The PDK used here is ASAP7 with modified .lib files: the timing, capacitance and power values were changed, while the .lef, .gds and wire RC files are unchanged. All results below are for the modified .lib, and differ from what the original PDK gives.

## src/rtl/xbus_uart_pkg.sv

```systemverilog
`default_nettype none
// ============================================================================
// Module      : xbus_uart_pkg
// Description : Shared constants for the X-bus transmit-only UART: register
//               indices (xadr[4:3]), STATUS bit positions and the
//               transmitter state encoding.
// Revision    : 1.0 - initial release
// ============================================================================
package xbus_uart_pkg;

    // Register indices, decoded from xadr_i[4:3]
    localparam logic [1:0] c_REG_TXDATA  = 2'd0;
    localparam logic [1:0] c_REG_STATUS  = 2'd1;
    localparam logic [1:0] c_REG_DIVISOR = 2'd2;
    localparam logic [1:0] c_REG_RSVD    = 2'd3;

    // STATUS register layout
    localparam int c_STAT_BUSY      = 0;
    localparam int c_STAT_FULL      = 1;
    localparam int c_STAT_EMPTY     = 2;
    localparam int c_STAT_OVERRUN   = 3;
    localparam int c_STAT_IRQ_EN    = 4;
    localparam int c_STAT_COUNT_LSB = 8;
    localparam int c_STAT_COUNT_W   = 9;

    // Transmitter states
    typedef enum logic [1:0] {
        TX_IDLE  = 2'd0,
        TX_START = 2'd1,
        TX_DATA  = 2'd2,
        TX_STOP  = 2'd3
    } tx_state_e;

endpackage
`default_nettype wire

```

## src/rtl/xbus_uart_sync_fifo.sv

```systemverilog
`default_nettype none
// ============================================================================
// Module      : sync_fifo
// Description : Single-clock FIFO, one push and one pop per cycle.
//               A push while full and a pop while empty are ignored; fullness
//               is judged on the count at the start of the cycle, so a push
//               into a full FIFO is dropped even if a pop happens alongside.
// Ports       : clk_i, reset_i (sync, active high)
//               push_i/data_i   - write side
//               pop_i/data_o    - read side, data_o shows the head entry
//               count_o, full_o, empty_o - occupancy
// Revision    : 1.0 - initial release
// ============================================================================
module sync_fifo #(
    parameter int WIDTH = 8,
    parameter int DEPTH = 16
) (
    input  logic                     clk_i,
    input  logic                     reset_i,
    input  logic                     push_i,
    input  logic [WIDTH-1:0]         data_i,
    input  logic                     pop_i,
    output logic [WIDTH-1:0]         data_o,
    output logic [$clog2(DEPTH):0]   count_o,
    output logic                     full_o,
    output logic                     empty_o
);

    localparam int c_AW = $clog2(DEPTH);

    logic [WIDTH-1:0] mem_q [DEPTH];
    logic [c_AW-1:0]  wptr_q, wptr_d;
    logic [c_AW-1:0]  rptr_q, rptr_d;
    logic [c_AW:0]    count_q, count_d;
    logic             w_do_push;
    logic             w_do_pop;

    always_comb begin
        full_o    = (count_q == (c_AW+1)'(DEPTH));
        empty_o   = (count_q == '0);
        w_do_push = push_i & ~full_o;
        w_do_pop  = pop_i & ~empty_o;
        wptr_d    = w_do_push ? wptr_q + c_AW'(1) : wptr_q;
        rptr_d    = w_do_pop  ? rptr_q + c_AW'(1) : rptr_q;
        count_d   = count_q;
        if (w_do_push && !w_do_pop) begin
            count_d = count_q + (c_AW+1)'(1);
        end else if (!w_do_push && w_do_pop) begin
            count_d = count_q - (c_AW+1)'(1);
        end
    end

    always_ff @(posedge clk_i) begin
        if (reset_i) begin
            wptr_q  <= '0;
            rptr_q  <= '0;
            count_q <= '0;
        end else begin
            wptr_q  <= wptr_d;
            rptr_q  <= rptr_d;
            count_q <= count_d;
        end
    end

    // Storage needs no reset: nothing is read until the count says so.
    always_ff @(posedge clk_i) begin
        if (w_do_push) begin
            mem_q[wptr_q] <= data_i;
        end
    end

    assign data_o  = mem_q[rptr_q];
    assign count_o = count_q;

endmodule
`default_nettype wire

```

## src/rtl/xbus_uart.sv

```systemverilog
`default_nettype none
// ============================================================================
// Module      : xbus_uart
// Description : Memory-mapped transmit-only UART on the X-bus. CPU byte
//               writes go into a transmit FIFO and are sent 8N1 on txd_o at
//               a bit period of divisor+1 clocks.
//               Registers (xadr_i[4:3]): 0 TXDATA, 1 STATUS, 2 DIVISOR,
//               3 reserved (reads 0, writes ignored).
// Ports       : clk_i, reset_i (sync, active high)
//               xstb_i/xwe_i/xadr_i/xsiz_i/xdat_i - bus request
//               xdat_o/xack_o                     - bus response
//               txd_o                             - serial out, idle high
//               irq_o                             - transmit-complete level
//                                                   (only with macro)
// Config      : XBUS_UART_IRQ_EN - adds irq_o and the STATUS irq_en bit.
// Revision    : 1.0 - initial release
// ============================================================================
module xbus_uart
    import xbus_uart_pkg::*;
#(
    parameter int          FIFO_DEPTH = 16,
    parameter logic [15:0] DIV_RESET  = 16'd433
) (
    input  logic        clk_i,
    input  logic        reset_i,
    input  logic        xstb_i,
    input  logic        xwe_i,
    input  logic [63:0] xadr_i,
    input  logic [1:0]  xsiz_i,
    input  logic [63:0] xdat_i,
    output logic [63:0] xdat_o,
    output logic        xack_o,
    output logic        txd_o
`ifdef XBUS_UART_IRQ_EN
    ,
    output logic        irq_o
`endif
);

    localparam int c_CNT_W = $clog2(FIFO_DEPTH) + 1;

    // ------------------------------------------------------------------
    // Bus side registers
    // ------------------------------------------------------------------
    logic        xack_q, xack_d;
    logic [63:0] xdat_q, xdat_d;
    logic        overrun_q, overrun_d;
    logic [15:0] div_q, div_d;

    logic [1:0]  w_reg_idx;
    logic        w_rd_go;
    logic        w_wr_go;
    logic        w_push;
    logic        w_pop;
    logic [63:0] w_status;
    logic [63:0] w_rdata;
    logic        w_irq_en;
    logic        w_busy;

    logic [7:0]         w_fifo_dout;
    logic [c_CNT_W-1:0] w_fifo_count;
    logic               w_fifo_full;
    logic               w_fifo_empty;

    // Address bits outside [4:3], the access size and the upper write data
    // carry no meaning for this peripheral.
    logic w_unused;
    assign w_unused = ^{xadr_i[63:5], xadr_i[2:0], xsiz_i, xdat_i[63:16]};

    always_comb begin
        w_reg_idx = xadr_i[4:3];
        // Read data is captured on the edge that raises ack; write side
        // effects land on the edge that ends the ack cycle.
        w_rd_go   = xstb_i & ~xack_q & ~xwe_i;
        w_wr_go   = xstb_i &  xack_q &  xwe_i;
        w_push    = w_wr_go & (w_reg_idx == c_REG_TXDATA);

        w_status                                    = '0;
        w_status[c_STAT_BUSY]                       = w_busy;
        w_status[c_STAT_FULL]                       = w_fifo_full;
        w_status[c_STAT_EMPTY]                      = w_fifo_empty;
        w_status[c_STAT_OVERRUN]                    = overrun_q;
        w_status[c_STAT_IRQ_EN]                     = w_irq_en;
        w_status[c_STAT_COUNT_LSB +: c_STAT_COUNT_W] = c_STAT_COUNT_W'(w_fifo_count);

        case (w_reg_idx)
            c_REG_STATUS:  w_rdata = w_status;
            c_REG_DIVISOR: w_rdata = {48'd0, div_q};
            default:       w_rdata = '0;
        endcase

        xack_d = xstb_i & ~xack_q;
        xdat_d = w_rd_go ? w_rdata : '0;

        overrun_d = overrun_q;
        if (w_push && w_fifo_full) begin
            overrun_d = 1'b1;
        end else if (w_wr_go && (w_reg_idx == c_REG_STATUS) && xdat_i[c_STAT_OVERRUN]) begin
            overrun_d = 1'b0;
        end

        div_d = div_q;
        if (w_wr_go && (w_reg_idx == c_REG_DIVISOR)) begin
            div_d = xdat_i[15:0];
        end
    end

    always_ff @(posedge clk_i) begin
        if (reset_i) begin
            xack_q    <= 1'b0;
            xdat_q    <= '0;
            overrun_q <= 1'b0;
            div_q     <= DIV_RESET;
        end else begin
            xack_q    <= xack_d;
            xdat_q    <= xdat_d;
            overrun_q <= overrun_d;
            div_q     <= div_d;
        end
    end

    assign xack_o = xack_q;
    assign xdat_o = xdat_q;

    // ------------------------------------------------------------------
    // Optional transmit-complete interrupt
    // ------------------------------------------------------------------
`ifdef XBUS_UART_IRQ_EN
    logic irq_en_q, irq_en_d;
    logic irq_q, irq_d;

    always_comb begin
        irq_en_d = irq_en_q;
        if (w_wr_go && (w_reg_idx == c_REG_STATUS)) begin
            irq_en_d = xdat_i[c_STAT_IRQ_EN];
        end
        irq_d = irq_en_q & w_fifo_empty & ~w_busy;
    end

    always_ff @(posedge clk_i) begin
        if (reset_i) begin
            irq_en_q <= 1'b0;
            irq_q    <= 1'b0;
        end else begin
            irq_en_q <= irq_en_d;
            irq_q    <= irq_d;
        end
    end

    assign w_irq_en = irq_en_q;
    assign irq_o    = irq_q;
`else
    assign w_irq_en = 1'b0;
`endif

    // ------------------------------------------------------------------
    // Transmit FIFO
    // ------------------------------------------------------------------
    sync_fifo #(
        .WIDTH (8),
        .DEPTH (FIFO_DEPTH)
    ) u_fifo (
        .clk_i   (clk_i),
        .reset_i (reset_i),
        .push_i  (w_push),
        .data_i  (xdat_i[7:0]),
        .pop_i   (w_pop),
        .data_o  (w_fifo_dout),
        .count_o (w_fifo_count),
        .full_o  (w_fifo_full),
        .empty_o (w_fifo_empty)
    );

    // ------------------------------------------------------------------
    // Transmitter
    // ------------------------------------------------------------------
    tx_state_e   tx_state_q;
    logic [15:0] baud_cnt_q;
    logic [2:0]  bit_idx_q;
    logic [7:0]  shift_q;
    logic        txd_q;
    logic        w_bit_end;

    assign w_bit_end = (baud_cnt_q == 16'd0);
    assign w_busy    = (tx_state_q != TX_IDLE);
    // Taking the next byte at the end of STOP chains frames with no gap.
    assign w_pop     = ~w_fifo_empty &
                       ((tx_state_q == TX_IDLE) | ((tx_state_q == TX_STOP) & w_bit_end));

    // Every bit reloads baud_cnt_q from the divisor register, so a divisor
    // write only ever affects bits that start after it.
    always_ff @(posedge clk_i) begin
        if (reset_i) begin
            tx_state_q <= TX_IDLE;
            baud_cnt_q <= '0;
            bit_idx_q  <= '0;
            shift_q    <= '0;
            txd_q      <= 1'b1;
        end else begin
            case (tx_state_q)
                TX_IDLE: begin
                    if (w_pop) begin
                        tx_state_q <= TX_START;
                        shift_q    <= w_fifo_dout;
                        baud_cnt_q <= div_q;
                        txd_q      <= 1'b0;
                    end
                end
                TX_START: begin
                    if (w_bit_end) begin
                        tx_state_q <= TX_DATA;
                        bit_idx_q  <= 3'd0;
                        baud_cnt_q <= div_q;
                        txd_q      <= shift_q[0];
                    end else begin
                        baud_cnt_q <= baud_cnt_q - 16'd1;
                    end
                end
                TX_DATA: begin
                    if (w_bit_end) begin
                        baud_cnt_q <= div_q;
                        if (bit_idx_q == 3'd7) begin
                            tx_state_q <= TX_STOP;
                            txd_q      <= 1'b1;
                        end else begin
                            bit_idx_q <= bit_idx_q + 3'd1;
                            shift_q   <= {1'b0, shift_q[7:1]};
                            txd_q     <= shift_q[1];
                        end
                    end else begin
                        baud_cnt_q <= baud_cnt_q - 16'd1;
                    end
                end
                TX_STOP: begin
                    if (w_bit_end) begin
                        baud_cnt_q <= div_q;
                        if (w_pop) begin
                            tx_state_q <= TX_START;
                            shift_q    <= w_fifo_dout;
                            txd_q      <= 1'b0;
                        end else begin
                            tx_state_q <= TX_IDLE;
                            txd_q      <= 1'b1;
                        end
                    end else begin
                        baud_cnt_q <= baud_cnt_q - 16'd1;
                    end
                end
                default: begin
                    tx_state_q <= TX_IDLE;
                    txd_q      <= 1'b1;
                end
            endcase
        end
    end

    assign txd_o = txd_q;

endmodule
`default_nettype wire

```

## config.mk

```make
export PLATFORM = asap7
export DESIGN_NAME = xbus_uart
export DESIGN_NICKNAME = d
export VERILOG_FILES = /design/src/rtl/xbus_uart_pkg.sv /design/src/rtl/xbus_uart_sync_fifo.sv /design/src/rtl/xbus_uart.sv
export SDC_FILE = /design/constraint.sdc
export NUM_CORES = 1
export LEC_CHECK = 0
export BUFFER_PORTS_ARGS = -buffer_cell BUFx4_ASAP7_75t_R
export CAP_MARGIN = 20
export CELL_PAD_IN_SITES_DETAIL_PLACEMENT = 0
export CELL_PAD_IN_SITES_GLOBAL_PLACEMENT = 1
export CORE_MARGIN = 1.5
export CORE_UTILIZATION = 46
export CORNER = WC
export CTS_BUF_LIST = BUFx2_ASAP7_75t_R
export DETAILED_ROUTE_END_ITERATION = 12
export PLACE_DENSITY = 0.88
export REMOVE_ABC_BUFFERS = 1
export SLEW_MARGIN = 10
export SYNTH_ARGS = -nofsm -noshare
export SYNTH_HDL_FRONTEND = slang
export SYNTH_SLANG_ARGS = --single-unit
export WC_NLDM_LIB_FILES = /design/modified/asap7sc7p5t_AO_RVT_SS_nldm_211120.lib /design/modified/asap7sc7p5t_INVBUF_RVT_SS_nldm_220122.lib /design/modified/asap7sc7p5t_OA_RVT_SS_nldm_211120.lib /design/modified/asap7sc7p5t_SIMPLE_RVT_SS_nldm_211120.lib /design/modified/asap7sc7p5t_SEQ_RVT_SS_nldm_220123.lib
```

## constraint.sdc

```tcl
# times in ps, capacitances in fF
create_clock -name clk_i -period 678 [get_ports clk_i]
set_clock_uncertainty 20 [all_clocks]
set_input_delay 33.9 -clock clk_i [delete_from_list [all_inputs] [get_ports clk_i]]
set_output_delay 33.9 -clock clk_i [all_outputs]
set_load 1 [all_outputs]
```

## asap7_excerpts/config.mk

```make
# From asap7/config.mk (excerpt)
# The design's config.mk overrides what is set with ?=.
export DONT_USE_CELLS          = *x1p*_ASAP7* *xp*_ASAP7*
export DONT_USE_CELLS          += SDF* ICG*
export IO_PLACER_H             ?= M4
export IO_PLACER_V             ?= M5
export PLACE_DENSITY ?= 0.60
export MIN_ROUTING_LAYER       ?= M2
export MIN_CLK_ROUTING_LAYER   ?= M4
export MAX_ROUTING_LAYER       ?= M7
```

## asap7_excerpts/tech.lef

```lef
# From asap7/lef/asap7_tech_1x_201209.lef (excerpt)
LAYER M2
  TYPE ROUTING ;
  DIRECTION HORIZONTAL ;
  WIDTH 0.018 ;
  PITCH 0.045 0.036 ;
END M2
LAYER M3
  TYPE ROUTING ;
  DIRECTION VERTICAL ;
  PITCH 0.036 ;
  WIDTH 0.018 ;
END M3
LAYER M4
  TYPE ROUTING ;
  DIRECTION HORIZONTAL ;
  PITCH 0.048 ;
  WIDTH 0.024 ;
END M4
LAYER M5
  TYPE ROUTING ;
  DIRECTION VERTICAL ;
  PITCH 0.048 ;
  WIDTH 0.024 ;
END M5
LAYER M6
  TYPE ROUTING ;
  DIRECTION HORIZONTAL ;
  PITCH 0.064 ;
  WIDTH 0.032 ;
END M6
LAYER M7
  TYPE ROUTING ;
  DIRECTION VERTICAL ;
  PITCH 0.064 ;
  WIDTH 0.032 ;
  TYPE ROUTING ;
  DIRECTION VERTICAL ;
END M7
# From asap7/lef/asap7sc7p5t_28_R_1x_220121a.lef (excerpt)
SITE asap7sc7p5t
  CLASS CORE ;
  SIZE 0.054 BY 0.270 ;
END asap7sc7p5t
```

## asap7_excerpts/setRC.tcl

```tcl
# From asap7/setRC.tcl (excerpt)
# kohm/um and fF/um, for estimates until the routed wires are extracted.
set_layer_rc -layer M2 -resistance 4.62311E-02 -capacitance 1.84542E-01
set_layer_rc -layer M3 -resistance 3.63251E-02 -capacitance 1.53955E-01
set_layer_rc -layer M4 -resistance 2.03083E-02 -capacitance 1.89434E-01
set_layer_rc -layer M5 -resistance 1.93005E-02 -capacitance 1.71593E-01
set_layer_rc -layer M6 -resistance 1.18619E-02 -capacitance 1.76146E-01
set_layer_rc -layer M7 -resistance 1.25311E-02 -capacitance 1.47030E-01
set_wire_rc -signal -resistance 3.23151E-02 -capacitance 1.73323E-01
set_wire_rc -clock -resistance 5.13971E-02 -capacitance 1.44549E-01
```

## asap7_excerpts/modified/cells.lib

```liberty
/* modified .lib: these are not the original PDK's values */
/* An excerpt, not the whole library; the values are the modified ones that the flow read. Cells:
   for some kinds of gate, the type with the most instances after synthesis of run 1. It also covers
   part of the worst setup path after layout of run 1. Some of that path's arcs have their delay
   table, with only the index points near the path's slews and loads. Of an arc's conditions, only
   those that set its delay on the path are kept. Further tables are examples, with their first few
   index points only. Units and nominal conditions, the same in each file, are given once.
   Everything else is left out. */
/* /design/modified/asap7sc7p5t_AO_RVT_SS_nldm_211120.lib (modified) */
library (asap7sc7p5t_AO_RVT_SS_nldm_211120) {
  delay_model : table_lookup;
  capacitive_load_unit (1,ff);
  leakage_power_unit : "1pW";
  time_unit : "1ps";
  voltage_unit : "1V";
  nom_voltage : 0.63;
  lu_table_template (delay_template_7x7_x1) {
    variable_1 : input_net_transition;
    variable_2 : total_output_net_capacitance;
  }
  cell (AO21x1_ASAP7_75t_R) {
    area : 0.08748;
    leakage_power () {
      value : 1021.16;
    }
    pin (Y) {
      direction : output;
      function : "(A1 * A2) + (B)";
      timing () {
        related_pin : "A1";
        timing_sense : positive_unate;
        timing_type : combinational;
        cell_rise (delay_template_7x7_x1) {
          index_1 ("20, 40, 80, 160");
          index_2 ("1.44, 2.88, 5.76, 11.52");
          values ( \
            "34.4046, 44.312, 63.472, 101.47", \
            "38.956, 48.9101, 68.1177, 106.127", \
            "45.6833, 55.7924, 75.2064, 113.222", \
            "55.291, 65.5434, 84.9386, 123.255" \
          );
        }
      }
    }
    pin (A1) {
      direction : input;
      capacitance : 0.504216;
    }
    pin (A2) {
      direction : input;
      capacitance : 0.517687;
    }
    pin (B) {
      direction : input;
      capacitance : 0.518558;
    }
  }
}
/* /design/modified/asap7sc7p5t_INVBUF_RVT_SS_nldm_220122.lib (modified) */
library (asap7sc7p5t_INVBUF_RVT_SS_nldm_211120) {
  lu_table_template (delay_template_7x7_x1) {
    variable_1 : input_net_transition;
    variable_2 : total_output_net_capacitance;
  }
  cell (BUFx2_ASAP7_75t_R) {
    area : 0.0729;
    leakage_power () {
      value : 1452.14;
    }
    pin (Y) {
      direction : output;
      function : "A";
      timing () {
        related_pin : "A";
        timing_sense : positive_unate;
        timing_type : combinational;
        cell_rise (delay_template_7x7_x1) {
          index_1 ("5, 10");
          index_2 ("1.44, 2.88");
          values ( \
            "15.3765, 18.714", \
            "16.5716, 19.9241" \
          );
        }
      }
    }
    pin (A) {
      direction : input;
      capacitance : 0.48624;
    }
  }
  cell (INVx1_ASAP7_75t_R) {
    area : 0.04374;
    leakage_power () {
      value : 495.011;
    }
    pin (Y) {
      direction : output;
      function : "!A";
      timing () {
        related_pin : "A";
        timing_sense : negative_unate;
        timing_type : combinational;
        cell_fall (delay_template_7x7_x1) {
          index_1 ("40, 80, 160");
          index_2 ("0.72, 1.44, 2.88");
          values ( \
            "18.861, 24.7102, 33.5204", \
            "25.4358, 33.8676, 46.2292", \
            "34.4203, 46.0633, 63.097" \
          );
        }
      }
    }
    pin (A) {
      direction : input;
      capacitance : 0.584554;
    }
  }
}
/* /design/modified/asap7sc7p5t_OA_RVT_SS_nldm_211120.lib (modified) */
library (asap7sc7p5t_OA_RVT_SS_nldm_211120) {
  lu_table_template (delay_template_7x7_x1) {
    variable_1 : input_net_transition;
    variable_2 : total_output_net_capacitance;
  }
  power_lut_template (power_template_7x7_x1) {
    variable_1 : input_transition_time;
    variable_2 : total_output_net_capacitance;
  }
  cell (OA21x2_ASAP7_75t_R) {
    area : 0.10206;
    leakage_power () {
      value : 1796.89;
    }
    pin (Y) {
      direction : output;
      function : "(A1 * B) + (A2 * B)";
      timing () {
        related_pin : "A1";
        timing_sense : positive_unate;
        timing_type : combinational;
        cell_rise (delay_template_7x7_x1) {
          index_1 ("5, 10");
          index_2 ("1.44, 2.88, 5.76");
          values ( \
            "19.0243, 22.6797, 29.0598", \
            "19.9889, 23.6493, 30.0315" \
          );
        }
      }
      internal_power () {
        related_pin : "B";
        when : "(!A1 * A2)";
        rise_power (power_template_7x7_x1) {
          index_1 ("5, 10");
          index_2 ("1.44, 2.88, 5.76");
          values ( \
            "0.133524, 0.13939, 0.144855", \
            "0.131656, 0.137315, 0.142874" \
          );
        }
      }
    }
    pin (A1) {
      direction : input;
      capacitance : 0.528395;
    }
    pin (A2) {
      direction : input;
      capacitance : 0.559212;
    }
    pin (B) {
      direction : input;
      capacitance : 0.547556;
    }
  }
}
/* /design/modified/asap7sc7p5t_SIMPLE_RVT_SS_nldm_211120.lib (modified) */
library (asap7sc7p5t_SIMPLE_RVT_SS_nldm_211120) {
  lu_table_template (delay_template_7x7_x1) {
    variable_1 : input_net_transition;
    variable_2 : total_output_net_capacitance;
  }
  power_lut_template (power_template_7x7_x1) {
    variable_1 : input_transition_time;
    variable_2 : total_output_net_capacitance;
  }
  cell (AND2x2_ASAP7_75t_R) {
    area : 0.08748;
    leakage_power () {
      value : 2168.12;
    }
    pin (Y) {
      direction : output;
      function : "(A * B)";
    }
    pin (A) {
      direction : input;
      capacitance : 0.416171;
    }
    pin (B) {
      direction : input;
      capacitance : 0.456061;
    }
  }
  cell (AND3x1_ASAP7_75t_R) {
    area : 0.08748;
    pin (Y) {
      direction : output;
      function : "(A * B * C)";
      timing () {
        related_pin : "B";
        timing_sense : positive_unate;
        timing_type : combinational;
        cell_fall (delay_template_7x7_x1) {
          index_1 ("10, 20, 40");
          index_2 ("0.72, 1.44, 2.88");
          values ( \
            "18.8896, 22.1775, 28.181", \
            "21.8891, 25.1838, 31.1967", \
            "26.9951, 30.3792, 36.4068" \
          );
        }
      }
    }
    pin (A) {
      direction : input;
      capacitance : 0.510261;
    }
    pin (B) {
      direction : input;
      capacitance : 0.475354;
    }
    pin (C) {
      direction : input;
      capacitance : 0.474619;
    }
  }
  cell (FAx1_ASAP7_75t_R) {
    area : 0.20412;
    leakage_power () {
      value : 1666.96;
    }
    pin (CON) {
      direction : output;
      function : "(!A * !B) + (!A * !CI) + (!B * !CI)";
      timing () {
        related_pin : "CI";
        timing_sense : negative_unate;
        timing_type : combinational;
        when : "(!A * B)";
        cell_rise (delay_template_7x7_x1) {
          index_1 ("20, 40");
          index_2 ("0.72, 1.44, 2.88");
          values ( \
            "29.4519, 38.2137, 55.3774", \
            "35.1063, 43.7373, 61.0753" \
          );
        }
      }
    }
    pin (SN) {
      direction : output;
      function : "(A * B * !CI) + (A * !B * CI) + (!A * B * CI) + (!A * !B * !CI)";
    }
    pin (A) {
      direction : input;
      capacitance : 1.63098;
    }
    pin (B) {
      direction : input;
      capacitance : 1.78458;
    }
    pin (CI) {
      direction : input;
      capacitance : 1.35422;
    }
  }
  cell (NAND2x1_ASAP7_75t_R) {
    area : 0.08748;
    leakage_power () {
      value : 948.507;
    }
    pin (Y) {
      direction : output;
      function : "(!A) + (!B)";
      timing () {
        related_pin : "A";
        timing_sense : negative_unate;
        timing_type : combinational;
        cell_rise (delay_template_7x7_x1) {
          index_1 ("5, 10, 20");
          index_2 ("0.72, 1.44");
          values ( \
            "9.05772, 11.9298", \
            "10.0526, 12.9494", \
            "12.1933, 15.0725" \
          );
        }
      }
      internal_power () {
        related_pin : "B";
        rise_power (power_template_7x7_x1) {
          index_1 ("5, 10, 20");
          index_2 ("0.72, 1.44");
          values ( \
            "0.165672, 0.170854", \
            "0.158868, 0.165357", \
            "0.153585, 0.157085" \
          );
        }
      }
    }
    pin (A) {
      direction : input;
      capacitance : 0.832409;
    }
    pin (B) {
      direction : input;
      capacitance : 0.832;
    }
  }
  cell (NOR2x1_ASAP7_75t_R) {
    area : 0.08748;
    leakage_power () {
      value : 1393.11;
    }
    pin (Y) {
      direction : output;
      function : "(!A * !B)";
      timing () {
        related_pin : "A";
        timing_sense : negative_unate;
        timing_type : combinational;
        cell_rise (delay_template_7x7_x1) {
          index_1 ("5, 10");
          index_2 ("0.72, 1.44");
          values ( \
            "13.2475, 17.6651", \
            "14.798, 19.2483" \
          );
        }
      }
    }
    pin (A) {
      direction : input;
      capacitance : 0.799174;
    }
    pin (B) {
      direction : input;
      capacitance : 0.812306;
    }
  }
  cell (OR3x1_ASAP7_75t_R) {
    area : 0.08748;
    leakage_power () {
      value : 793.148;
    }
    pin (Y) {
      direction : output;
      function : "(A) + (B) + (C)";
      timing () {
        related_pin : "C";
        timing_sense : positive_unate;
        timing_type : combinational;
        cell_fall (delay_template_7x7_x1) {
          index_1 ("20, 40, 80");
          index_2 ("0.72, 1.44");
          values ( \
            "37.9576, 42.4849", \
            "40.9684, 45.4902", \
            "45.8065, 50.5052" \
          );
        }
      }
    }
    pin (A) {
      direction : input;
      capacitance : 0.58213;
    }
    pin (B) {
      direction : input;
      capacitance : 0.541557;
    }
    pin (C) {
      direction : input;
      capacitance : 0.542109;
    }
  }
  cell (TIELOx1_ASAP7_75t_R) {
    area : 0.04374;
    leakage_power () {
      value : 1.1798;
    }
    pin (L) {
      direction : output;
      function : "0";
    }
  }
  cell (XNOR2x2_ASAP7_75t_R) {
    area : 0.16038;
    leakage_power () {
      value : 2492.77;
    }
    pin (Y) {
      direction : output;
      function : "(A * B) + (!A * !B)";
      timing () {
        related_pin : "A";
        timing_sense : positive_unate;
        timing_type : combinational;
        when : "B";
        cell_rise (delay_template_7x7_x1) {
          index_1 ("5, 10");
          index_2 ("1.44, 2.88, 5.76");
          values ( \
            "34.4817, 40.8453, 51.8405", \
            "35.9127, 42.2786, 53.2749" \
          );
        }
      }
    }
    pin (A) {
      direction : input;
      capacitance : 0.775884;
    }
    pin (B) {
      direction : input;
      capacitance : 0.73856;
    }
  }
}
/* /design/modified/asap7sc7p5t_SEQ_RVT_SS_nldm_220123.lib (modified) */
library (asap7sc7p5t_SEQ_RVT_SS_nldm_220123) {
  lu_table_template (delay_template_7x7) {
    variable_1 : input_net_transition;
    variable_2 : total_output_net_capacitance;
  }
  power_lut_template (passive_power_template_7x1) {
    variable_1 : input_transition_time;
  }
  cell (DFFHQNx1_ASAP7_75t_R) {
    area : 0.2916;
    leakage_power () {
      value : 1825.98;
    }
    pin (QN) {
      direction : output;
      function : "IQN";
      timing () {
        related_pin : "CLK";
        timing_sense : non_unate;
        timing_type : rising_edge;
        cell_rise (delay_template_7x7) {
          index_1 ("20, 40");
          index_2 ("5.76, 11.52");
          values ( \
            "91.3564, 121.372", \
            "96.7237, 126.743" \
          );
        }
      }
    }
    pin (CLK) {
      direction : input;
      capacitance : 0.348378;
      internal_power () {
        when : "(!D * !QN)";
        fall_power (passive_power_template_7x1) {
          index_1 ("5, 10");
          values ( \
            "0.568641, 0.565991" \
          );
        }
      }
    }
    pin (D) {
      direction : input;
      capacitance : 0.409286;
    }
    ff (IQN,IQNN) {
      clocked_on : "CLK";
      next_state : "!D";
    }
  }
}
```

(results with the modified .lib)
* Cells and area after synthesis of run 1, for the excerpt's cell types
** Instances and area
- DFFHQNx1 :: count 209, total area 60.944 µm²
- NAND2x1 :: count 174, total area 15.222 µm²
- OA21x2 :: count 153, total area 15.615 µm²
- BUFx2 :: count 141, total area 10.279 µm²
- AND2x2 :: count 89, total area 7.786 µm²
- AO21x1 :: count 79, total area 6.911 µm²
- INVx1 :: count 57, total area 2.493 µm²
- OR3x1 :: count 26, total area 2.274 µm²
- NOR2x1 :: count 20, total area 1.750 µm²
- AND3x1 :: count 16, total area 1.400 µm²
- FAx1 :: count 2, total area 0.408 µm²
- XNOR2x2 :: count 2, total area 0.321 µm²
- TIELOx1 :: count 1, total area 0.044 µm²
- types not in the excerpt (27) :: count 168, total area 21.039 µm²
- all cells :: count 1137, total area 146.485 µm²

* Cell delays on the worst setup path of the routed design of run 1
Loads are pin plus wire capacitance. Wire resistance can move a delay away from a plain table lookup.
** Start of the path
- Kind :: register to register
- Clock arrival at the launching flip-flop :: 75.1 ps
** Arcs
- DFFHQNx1 :: arc CLK to QN, transitions rise to rise, input wire delay 0.0 ps, input slew 21.5 ps, fanout 8, load 6.11 fF, arc delay 93.3 ps
- AND5x2 :: arc A to Y, transitions rise to rise, input wire delay 0.6 ps, input slew 82.8 ps, fanout 5, load 2.99 fF, arc delay 57.5 ps
- AND4x2 :: arc D to Y, transitions rise to rise, input wire delay 0.2 ps, input slew 30.3 ps, fanout 7, load 5.35 fF, arc delay 60.9 ps
- AO21x1 :: arc A1 to Y, transitions rise to rise, input wire delay 0.9 ps, input slew 45.7 ps, fanout 2, load 1.57 fF, arc delay 40.7 ps
- AO21x1 :: arc A1 to Y, transitions rise to rise, input wire delay 0.2 ps, input slew 30.8 ps, fanout 5, load 5.71 fF, arc delay 65.5 ps
- INVx3 :: arc A to Y, transitions rise to fall, input wire delay 0.1 ps, input slew 93.1 ps, fanout 3, load 3.19 fF, arc delay 30.3 ps
- FAx1 :: arc CI to CON, transitions fall to rise, input wire delay 0.2 ps, input slew 33.6 ps, fanout 3, load 2.68 fF, arc delay 56.8 ps
- INVx1 :: arc A to Y, transitions rise to fall, input wire delay 0.2 ps, input slew 100.2 ps, fanout 1, load 0.60 fF, arc delay 26.2 ps
- OR3x1 :: arc C to Y, transitions fall to fall, input wire delay 0.0 ps, input slew 28.4 ps, fanout 1, load 0.47 fF, arc delay 37.6 ps
- AO32x1 :: arc B1 to Y, transitions fall to fall, input wire delay 0.0 ps, input slew 14.1 ps, fanout 2, load 1.84 fF, arc delay 53.8 ps
- OR3x1 :: arc B to Y, transitions fall to fall, input wire delay 0.1 ps, input slew 30.9 ps, fanout 1, load 0.52 fF, arc delay 38.1 ps
- AND3x1 :: arc B to Y, transitions fall to fall, input wire delay 0.0 ps, input slew 15.1 ps, fanout 1, load 0.46 fF, arc delay 19.2 ps
** At the end point
- Arrival time :: 657.8 ps
- Required time :: 730.6 ps
- Path slack :: 72.8 ps

(results with the modified .lib)
==> results of run 1 <==
==> layout make-up <==
| type | instances | area (sq um) | share of cell area, % |
|---|---|---|---|
| clock buffer | 47 | 3.43 | 2.24 |
| clock inverter | 10 | 0.467 | 0.305 |
| inverter | 58 | 2.60 | 1.70 |
| multi-input combinational | 710 | 71.0 | 46.5 |
| sequential | 209 | 61.0 | 39.9 |
| tap | 130 | 3.79 | 2.48 |
| tie | 48 | 2.10 | 1.37 |
| timing repair buffer | 98 | 8.41 | 5.51 |
==> stage by stage <==
stage | worst slack [ps] | TNS (ps) | instances
2_1_floorplan | -153 | -1045 | 1025
3_3_place_gp | 79.1 | 0 | 1203
3_5_place_dp | 78.5 | 0 | 1203
4_1_cts | 74.6 | 0 | 1308
5_1_grt | 60.0 | 0 | 1310
6_report | 72.8 | 0 | 1310
==> worst max-delay path, cell delays in order, from the launching register on <==
cell and delay (ps):
DFFHQNx1 93, AND5x2 57, AND4x2 61, AO21x1 41, AO21x1 65, INVx3 30
FAx1 57, INVx1 26, OR3x1 38, AO32x1 54, OR3x1 38, AND3x1 19
==> sequential cells by signal (all words and copies together) (netlist names), 2 cells and up, named ones only <==
name	count
div_q	16
u_fifo.wptr_q	4
bit_idx_q	3
u_fifo.mem_q	128
u_fifo.rptr_q	4
baud_cnt_q	16
tx_state_q	2
shift_q	8
xdat_o	16
u_fifo.count_o	5
==> metal layers <==
| metal | vias up | routed length [microns] | part of all wire (%) |
|---|---|---|---|
| M7 | - | 0 | 0 |
| M6 | 0 | 0 | 0 |
| M5 | 0 | 115 | 4.1 |
| M4 | 127 | 227 | 8.1 |
| M3 | 521 | 1330 | 47 |
| M2 | 5284 | 1140 | 40 |
| M1 | 3787 | - | - |
==> Yosys cell counts <==
master,n
AO21x1,79
AND4x1,7
INVx3,1
BUFx3,17
XNOR2x1,1
OR3x1,26
OR5x1,7
AO22x1,2
FAx1,2
AO32x1,4
AND3x1,16
OR4x1,15
XNOR2x2,2
AND5x1,2
AND4x2,2
BUFx6f,1
AO222x2,11
NAND2x1,174
INVx1,57
AOI221x1,1
AOI22x1,1
OA22x2,1
NOR2x1,20
AND2x2,89
AND2x4,1
TIELOx1,1
AOI211x1,5
XOR2x2,2
OA222x2,3
BUFx2,141
OA21x2,153
AO221x1,7
OA211x2,34
OAI21x1,8
AND5x2,1
NOR3x1,2
OAI22x1,18
OR2x2,6
DFFHQNx1,209
AOI21x1,8
==> cells by family (layout without fill, tap and decap cells) <==
| group | Yosys count | count (layout) | synth area share (%) |
|---|---|---|---|
| simple gates | 368 | 368 | 22.7 |
| compound gates | 335 | 335 | 25.0 |
| buf+inv | 217 | 213 | 9.88 |
| flops | 209 | 209 | 41.6 |
| xor+xnor | 5 | 5 | 0.557 |
| fa+ha+maj | 2 | 2 | 0.279 |
| other cells | 1 | 48 | 0.0299 |
==> power by group <==
group / leakage [nW] / internal, mW / switching (mW)
registers: 375 / 0.422 / 0.0280
clock network: 37.1 / 0.0592 / 0.0859
logic: 1060 / 0.140 / 0.141
==> repair_timing <==
| action | 4_1_cts | 5_1_grt |
|---|---|---|
| setup buffers | 0 | 0 |
| endpoints found under the hold margin | 157 | 2 |
| endpoints found under the setup margin | 0 | 0 |
| hold buffers | 48 | 2 |
==> layout by cell type, fill, tap and decap left out, drive strengths merged <==
| cell | instances |
|---|---|
| AND2 | 90 |
| AND3 | 16 |
| AND4 | 9 |
| AND5 | 3 |
| AO21 | 79 |
| AO22 | 2 |
| AO221 | 7 |
| AO222 | 11 |
| AO32 | 4 |
| AOI21 | 8 |
| AOI211 | 5 |
| AOI22 | 1 |
| AOI221 | 1 |
| BUF | 145 |
| DFFHQN | 209 |
| FA | 2 |
| INV | 68 |
| NAND2 | 174 |
| NOR2 | 20 |
| NOR3 | 2 |
| OA21 | 153 |
| OA211 | 34 |
| OA22 | 1 |
| OA222 | 3 |
| OAI21 | 8 |
| OAI22 | 18 |
| OR2 | 6 |
| OR3 | 26 |
| OR4 | 15 |
| OR5 | 7 |
| TIELO | 48 |
| XNOR2 | 3 |
| XOR2 | 2 |
==> path summary, 6_finish.rpt <==
kind	from	to	depth (start not counted)
worst max-delay path	baud_cnt_q[0]$_SDFFE_PP0P_	u_fifo.count_o[4]$_SDFFE_PP0P_	11
worst min-delay path	reset_i	overrun_q$_SDFFE_PP0P_	5
worst max register to register	baud_cnt_q[0]$_SDFFE_PP0P_	u_fifo.count_o[4]$_SDFFE_PP0P_	11
worst min register to register	shift_q[4]$_SDFFE_PP0P_	shift_q[4]$_SDFFE_PP0P_	1
==> run metrics, run 1 <==
WHS 9.49 ps; vias in the first global route 8,778; IO Count 200; CP Launch Type flip-flop; Core ar. 313 sq um; Routed Antenna Nets 0; Req. time, crit path 731 ps; die area 435 sq um; crit path time final 605 ps; Yosys top cell area share 41.6%; total clock buffers created by CTS 35; first drt pass iteration count 4; CP Class flip-flop to flip-flop; post-cts resize count 0; mean post-synth cell area 0.129 sq um; leading area contributor after synthesis DFFHQNx1; fill count 1,537; gpl congestion 0.560; Site Rows 65; Peak supply drop 2.27 mV; TritonCTS clock tree built; Port Buffers 39; yosys warns 1; final worst path period share 89.3%; DIE HEIGHT 20.8 microns; GRT Overall Usage 7.67%; hpwl dp 1770 microns; # setup viols final 0; Max Cap Violations 0; DRC 0; H-tree levels 2; RSZ-0062 raised after global routing no; DP Area 145 sq um; Yosys cell types 40; Design Area, Final 153 sq um; nets@finish 1,296; Via Count 9,719; fraction of layout cells with a size suffix above 1 38.6%; register area share after synthesis 41.6%; Mapped Cells 1,137; Reg clk slew, reported paths 22 ps; Slew headroom 23.7%; Hold Path Class input port to flip-flop; Chip Width 20.8 microns; total power 877 uW; total grt overflow 0; grt M4 use 1.62%; CP endpoint kind flip-flop; Pwr per Cell Area 5740 nW/um^2; Area Growth Syn to Fin 4.29%; top cells by area, synth DFFHQNx1 42%, OA21x2 11%, NAND2x1 10%, BUFx2 7.0%, AND2x2 5.3%; Final Hold Fails 0; Max Slew Vio Count 0; busiest grt layer M2; Arr. time, crit path 658 ps; Clock Sinks 209; Inserted Diodes 0; cell chosen for the clock root BUFx2; Clock Path Buffers 3; Skew-Pair Late Insertion Delay 79 ps; first-pass GRT wire length 4400 microns; Worst Path Max Fanout 8; GR Layer Usage M3 15.2%; Initial Util 46.8%; status complete, no violations; Slew @ Worst Pin 244 ps; Detailed Route Iter0 Violations 291; final wirelength 2810 microns; routed length per instance 2.15 microns; Vias/cell 7.42; largest net degree at the start of global routing 71; count of state elements after synthesis 209; reg2reg setup slack 73 ps; Synth Cell Area 146 sq um; fmax 1.65 GHz; Lkg Pwr 1470 nW; Final Util 48.8%; M2 usage 18.2%
Power figures use the tool's default switching activity.
==> inputs of run 2 (changes only) <==
--- a/config.mk
+++ b/config.mk
@@ -13,11 +13,15 @@
 export CORE_UTILIZATION = 46
 export CORNER = WC
 export CTS_BUF_LIST = BUFx2_ASAP7_75t_R
+export CTS_CLUSTER_SIZE = 28
 export DETAILED_ROUTE_END_ITERATION = 12
+export GPL_TIMING_DRIVEN = 0
 export PLACE_DENSITY = 0.88
 export REMOVE_ABC_BUFFERS = 1
 export SLEW_MARGIN = 10
 export SYNTH_ARGS = -nofsm -noshare
 export SYNTH_HDL_FRONTEND = slang
+export SYNTH_HIERARCHICAL = 1
+export SYNTH_MINIMUM_KEEP_SIZE = 0
 export SYNTH_SLANG_ARGS = --single-unit
 export WC_NLDM_LIB_FILES = /design/modified/asap7sc7p5t_AO_RVT_SS_nldm_211120.lib /design/modified/asap7sc7p5t_INVBUF_RVT_SS_nldm_220122.lib /design/modified/asap7sc7p5t_OA_RVT_SS_nldm_211120.lib /design/modified/asap7sc7p5t_SIMPLE_RVT_SS_nldm_211120.lib /design/modified/asap7sc7p5t_SEQ_RVT_SS_nldm_220123.lib
(results with the modified .lib)
==> run 2 against run 1 <==
Clock-buffer cell count rose by 5. Maximum frequency fell by 6.9%. Non-clock buffer count is 1 higher. Area after synthesis is 3.1% higher. Design area rose by 3.7%. Setup slack got worse by 45 ps. Via count is 1.9% higher. Register-to-register slack got worse by 45 ps. Combinational power decreased by 38%.
==> run metrics, run 2 <==
max FFs per register 128; largest net degree at the start of global routing 39; Hold Crit Endpoint shift_q[3]$_SDFFE_PP0P_; Skew-Pair Late Insertion Delay 78 ps; DIE HEIGHT 21.1 microns; CP endpoint kind flip-flop; Clock Sinks 209; Port Buffers 39; Logic pwr share 23.8%; fraction of layout cells with a size suffix above 1 27.7%; total grt overflow 0; Req. time, crit path 722 ps; total clock buffers created by CTS 36; asr flop ratio synth 0%; Chip Width 21.1 microns; final worst path period share 95.9%; Yosys cell types 43; status complete, no violations; Slew @ Worst Pin 277 ps; H-tree levels 2; Slew headroom 13.5%; Initial Util 46.8%; Detailed Route Iter0 Violations 230; crit path time final 650 ps; leading area contributor after synthesis DFFHQNx1; routed length per instance 2.13 microns; first-pass GRT wire length 4600 microns; hpwl dp 1860 microns; post-cts resize count 0; final wirelength 2950 microns; nets@finish 1,365; Int Power 544 uW; die area 446 sq um; fmax 1.54 GHz; Core ar. 322 sq um; mean post-synth cell area 0.126 sq um; Site Rows 66; RSZ-0062 raised after global routing no; first drt pass iteration count 4; register area share after synthesis 40.4%; prevailing post-synth register cell DFFHQNx1; R2R cell count 11; Area Growth Syn to Fin 4.94%; Final Util 49.1%; placed cell count 1,270; non-filler cells, final 1,382; count of state elements after synthesis 209; IO Count 200; Max Cap Violations 0; commonest non-fill, non-tap cell in the layout DFFHQNx1; top cells by area, synth DFFHQNx1 40%, NOR2x1 7.5%, OA211x2 7.0%, AO21x1 6.9%, NAND2x1 6.8%; Hold Path Class input port to flip-flop; commonest non-fill, non-tap cells in the layout 207 x DFFHQNx1, 131 x INVx1, 129 x NOR2x1, 119 x AO21x1, 117 x NAND2x1; Worst Hold Path Cells 4; Reg clk slew, reported paths 22 ps; gpl congestion 0.549; Synth Cell Area 151 sq um; reg2reg setup slack 28 ps; # setup viols final 0; Lkg Pwr 1430 nW; Peak supply drop 2.26 mV; GRT Overall Usage 7.72%; worst flop-to-flop path endpoint u_fifo/count_o[3]$_SDFFE_PP0P_; worst r2r src baud_cnt_q[9]$_SDFFE_PP0P_; NetSw 187 uW; DRC 0; TritonCTS clock tree built; Seq pwr share 55.8%; Yosys top cell area share 40.4%; Routed Antenna Nets 0; WHS 5.43 ps; Inserted Diodes 0; Vias/cell 7.17; Synth top cells by count 209 x DFFHQNx1, 137 x BUFx2, 129 x NOR2x1, 125 x INVx1, 119 x AO21x1; Max Slew Vio Count 0; CP Launch Type flip-flop; cell chosen for the clock root BUFx2; hold_sp reset_i; Clk pwr share 20.4%; vias in the first global route 8,866; Worst Path Max Fanout 16; yosys warns 33; Final Hold Fails 0; Clock Path Buffers 3; sw frac 25.5%; Largest Register u_fifo/mem_q; CP Class flip-flop to flip-flop; Pwr per Cell Area 4620 nW/um^2; Arr. time, crit path 694 ps; most frequent cell after synthesis DFFHQNx1; Via Count 9,907; Mapped Cells 1,200
==> run 2: logic make-up after synthesis <==
group | share of synthesized area (%)
AND/OR/NAND/NOR | 24.5
AO/OA/AOI/OAI | 22.0
buffers and inverters | 11.7
flip-flops | 40.4
XOR/XNOR | 1.17
adder cells (fa/ha/maj) | 0.222
other | 0.0290
==> run 2: worst max-delay path by stage <==
stage                                                end  slack [ps]                       start  cells past startpoint
after floorplan                  shift_q[7]$_SDFFE_PP0P_         -20                   flip-flop                      6
after global placement           shift_q[7]$_SDFFE_PP0P_        -213                   flip-flop                      6
after detailed placement  u_fifo/count_o[3]$_SDFFE_PP0P_          -2  baud_cnt_q[9]$_SDFFE_PP0P_                     11
after CTS                 u_fifo/count_o[3]$_SDFFE_PP0P_          31  baud_cnt_q[9]$_SDFFE_PP0P_                     11
after global routing      u_fifo/count_o[3]$_SDFFE_PP0P_           8  baud_cnt_q[9]$_SDFFE_PP0P_                     11
final                     u_fifo/count_o[3]$_SDFFE_PP0P_          28  baud_cnt_q[9]$_SDFFE_PP0P_                     11
==> run 2: routing by layer <==
| metal | share of wire [%] | wire length (microns) | GRT usage (%) | up-vias |
|---|---|---|---|---|
| M4 | 8.6 | 254 | 1.70 | 94 |
| M3 | 46 | 1350 | 14.7 | 506 |
| M2 | 42 | 1250 | 19.4 | 5309 |
| M5 | 3.0 | 89 | 1.86 | 0 |
| M1 | - | - | - | 3998 |
| M7 | 0 | 0 | 0 | - |
| M6 | 0 | 0 | 0 | 0 |
==> run 2: cell type report <==
type                            instances  area (sq um)
Multi-Input combinational cell        709          72.4
Tap cell                              132          3.85
Fill cell                            1573           164
Sequential cell                       209          61.0
Timing Repair Buffer                   99          9.45
Clock buffer                           52          3.79
Tie cell                               48          2.10
Inverter                              127          5.63
Clock inverter                          6         0.262
==> run 2: critical path: stages (launching register included) <==
cell,delay (ps)
DFFHQNx1,86
AND4x2,68
AND4x2,78
OA211x2,61
AOI211x1,56
MAJx2,55
FAx1,38
INVx1,22
OR4x1,47
OA211x2,35
XNOR2x2,45
AND2x2,22
==> run 2: timing repair <==
item                                   CTS  global route
setup endpoints to repair                1             0
endpoints found under the hold margin  158            30
hold buffers                            48             5
setup buffers                            1             0
==> run 2: power by group through the flow <==
stage | clock network [mW] | registers (mW) | logic [mW]
after floorplan | 0 | 0.417 | 0.143
after global placement | 0 | 0.419 | 0.167
after detailed placement | 0 | 0.419 | 0.168
after CTS | 0.150 | 0.408 | 0.172
after global routing | 0.162 | 0.409 | 0.182
final | 0.149 | 0.408 | 0.174
==> run 2: per-stage QoR <==
stage                     TNS, ps  cell area, sq um  power, mW  setup WS [ps]
after global placement      -1649               149      0.586           -213
after floorplan              -111               141      0.560          -20.0
final                           0               158      0.732           27.7
after CTS                       0               158      0.731           30.6
after global routing            0               158      0.753           7.73
after detailed placement    -2.33               150      0.587          -2.33
==> inputs of run 3 (changes only) <==
--- a/config.mk
+++ b/config.mk
@@ -5,18 +5,19 @@
 export SDC_FILE = /design/constraint.sdc
 export NUM_CORES = 1
 export LEC_CHECK = 0
+export ABC_AREA = 1
 export BUFFER_PORTS_ARGS = -buffer_cell BUFx4_ASAP7_75t_R
 export CAP_MARGIN = 20
 export CELL_PAD_IN_SITES_DETAIL_PLACEMENT = 0
 export CELL_PAD_IN_SITES_GLOBAL_PLACEMENT = 1
 export CORE_MARGIN = 1.5
-export CORE_UTILIZATION = 46
+export CORE_UTILIZATION = 40
 export CORNER = WC
 export CTS_BUF_LIST = BUFx2_ASAP7_75t_R
 export CTS_CLUSTER_SIZE = 28
 export DETAILED_ROUTE_END_ITERATION = 12
 export GPL_TIMING_DRIVEN = 0
-export PLACE_DENSITY = 0.88
+export PLACE_DENSITY = 0.79
 export REMOVE_ABC_BUFFERS = 1
 export SLEW_MARGIN = 10
 export SYNTH_ARGS = -nofsm -noshare
(results with the modified .lib)
==> run 3 against run 2 <==
Synthesized cell count is 3.8% higher. Hold slack improved by 2.8 ps. Wire length is 4.4% higher. Utilization is 6.1 points lower. Die area rose by 14%. Combinational power is 20% higher. Maximum frequency is 9.5% higher. Sequential cell count unchanged. Via count grew 2.2%. Setup slack improved by 56 ps. Global-route usage shrank 0.60 points. Clock-buffer cell count did not move. Critical endpoint unchanged. Largest cell class unchanged. Largest power group unchanged. Highest routed layer unchanged.
==> run metrics, run 3 <==
status complete, no violations; CP Class flip-flop to flip-flop; nets@finish 1,440; Seq pwr share 53.0%; Final Hold Fails 0; Max Cap Violations 0; final worst path period share 87.6%; Final Util 43.0%; Mapped Cells 1,246; Hold Path Class input port to flip-flop; TritonCTS clock tree built; crit path time final 594 ps; Chip Width 22.6 microns; Routed Antenna Nets 0; GRT Overall Usage 7.12%; prevailing post-synth register cell DFFHQNx1; Synth Cell Area 153 sq um; DP Area 155 sq um; Inserted Diodes 0; max FFs per register 128; total grt overflow 0; gpl congestion 0.539; largest net degree at the start of global routing 41; Arr. time, crit path 642 ps; Logic pwr share 26.8%; Hold Crit Endpoint u_fifo/mem_q[15][5]$_DFFE_PP_; fraction of layout cells with a size suffix above 1 28.8%; final wirelength 3080 microns; number of post-CTS setup repair buffers 0; routed length per instance 2.09 microns; Slew @ Worst Pin 229 ps; Reg clk slew, reported paths 23 ps; DIE HEIGHT 22.6 microns; count of state elements after synthesis 209; Clock Path Buffers 3; DRC 0; cell chosen for the clock root BUFx2; CP Launch Type flip-flop; Via Count 10,100; Largest Register u_fifo/mem_q; first-pass GRT wire length 4710 microns; sw frac 27.9%; Clk pwr share 20.2%; Yosys top cell area share 39.7%; commonest non-fill, non-tap cells in the layout 207 x DFFHQNx1, 195 x AO21x1, 177 x NAND2x1, 144 x OA21x2, 112 x BUFx2; mean post-synth cell area 0.123 sq um; Slowest cell on crit path OAI21x1; Detailed Route Iter0 Violations 140; CP Launch Point baud_cnt_q[0]$_SDFFE_PP0P_; top cells by area, synth DFFHQNx1 40%, AO21x1 11%, NAND2x1 10%, OA21x2 9.6%, BUFx2 5.3%; IO Count 200; Port Buffers 39; total clock buffers created by CTS 37; worst setup margin 84.1 ps; worst r2r src baud_cnt_q[0]$_SDFFE_PP0P_; Synth top cells by count 209 x DFFHQNx1, 195 x AO21x1, 177 x NAND2x1, 144 x OA21x2, 111 x BUFx2; Int Power 558 uW; Design Area, Final 164 sq um; Pwr per Cell Area 4740 nW/um^2; yosys warns 33; Area Growth Syn to Fin 6.59%; Lkg Pwr 1520 nW; vias in the first global route 9,076; RSZ-0062 raised after global routing no; hold_sp xdat_i[5]; # setup viols final 0; fmax 1.68 GHz; Core ar. 380 sq um; CP Cell Sequence NAND2x2 -> NOR2x2 -> NAND2x2 -> OAI21x1 -> NAND2x1 -> INVx1 -> OAI21x1 -> NAND3x1 -> INVx1 -> OAI21x1 -> INVx1 -> FAx1 -> XOR2x2 -> NAND2x1 -> OA211x2 -> OA21x2; post-cts resize count 0; dpl ws 81.5 ps; asr flop ratio synth 0%; commonest non-fill, non-tap cell in the layout DFFHQNx1; hpwl dp 1960 microns; first drt pass iteration count 4; Peak supply drop 1.88 mV; Yosys cell types 38; H-tree levels 2; worst flop-to-flop path endpoint u_fifo/count_o[3]$_SDFFE_PP0P_; Max Slew Vio Count 0; Worst Path Max Fanout 21; R2R cell count 16; Skew-Pair Late Insertion Delay 82 ps; Clock Sinks 209; Vias/cell 6.87; Slew headroom 28.4%; leading area contributor after synthesis DFFHQNx1; CTS Hold Buffers Added 54; NetSw 216 uW; die area 510 sq um; Worst Hold Path Cells 4; most frequent cell after synthesis DFFHQNx1; Req. time, crit path 726 ps; reg2reg setup slack 84 ps; Initial Util 40.4%; register area share after synthesis 39.7%; slowest stage delay, CP 88 ps; Site Rows 72; CP endpoint kind flip-flop; Fin Setup TNS 0 ps
## run 3: cell count changes after synthesis, moves of 10 or more
cell / previous run / this run
AND4x1: 21 / 3
OR2x2: 11 / 1
AO21x1: 119 / 195
BUFx2: 137 / 111
OR4x1: 13 / 0
AO22x1: 10 / 0
OAI21x1: 12 / 47
NAND2x1: 117 / 177
NOR2x1: 129 / 67
NAND3x1: 2 / 14
OA21x2: 26 / 144
INVx2: 0 / 10
INVx1: 125 / 107
OA211x2: 91 / 5
## run 3: power groups by stage
stage | combinational (mW) | sequential [mW] | clock (mW)
after global routing | 0.219 | 0.412 | 0.172
after floorplan | 0.176 | 0.421 | 0
final | 0.208 | 0.411 | 0.157
after detailed placement | 0.202 | 0.422 | 0
after global placement | 0.201 | 0.423 | 0
after CTS | 0.208 | 0.411 | 0.160
## run 3: cell families (layout without fill, tap and decap cells)
logic type	after synthesis	after routing	synth area share (%)
AOI/OAI and AO/OA	420	420	27.1
xor gates and xnor gates	8	8	0.836
adders and majority gates	1	1	0.133
buffers and inverters	253	289	10.6
DFF	209	209	39.7
other	1	48	0.0285
and+or+nand+nor	354	354	21.6
## run 3: cell type report
class	instances	area, sq um
multi-input cells	783	76.3
repair buffers	107	10.1
inverters	119	5.53
tie cells	48	2.10
clock inverters	11	0.583
flip-flops and latches	209	61.0
fillers	1858	216
well taps	144	4.20
clock buffers	52	3.79
## run 3: critical path: cells and delay by family (launching register included)
kind            cells  cell delay (ps)
compound gates      5              174
simple gates        6              137
flops               1               83
buf+inv             3               74
xor+xnor            1               54
fa+ha+maj           1               32
## run 3: metrics by stage
step | power (mW) | instances | hold WS [ps]
floorplan | 0.597 | 1159 | 7.99
global placement | 0.623 | 1342 | 36.3
detailed placement | 0.625 | 1350 | 37.6
CTS | 0.779 | 1467 | 0.364
global route | 0.802 | 1473 | 0.174
finish | 0.776 | 1473 | 8.19
## run 3: how the worst max path moves through the flow
stage                                     endpoint  slack, ps  cells after the start
global placement           shift_q[3]$_SDFFE_PP0P_       -427                      9
CTS                 u_fifo/count_o[3]$_SDFFE_PP0P_         82                     16
detailed placement  u_fifo/count_o[3]$_SDFFE_PP0P_         82                     16
finish              u_fifo/count_o[3]$_SDFFE_PP0P_         84                     16
floorplan                  shift_q[1]$_SDFFE_PP0P_       -136                      9
global route        u_fifo/count_o[3]$_SDFFE_PP0P_         60                     16
## run 3: layer usage
layer,global-route usage (%),routed length [microns]
M2,17.7,1330
M3,13.7,1420
M4,1.52,218
M5,1.87,108
M6,0,0
M7,0,0
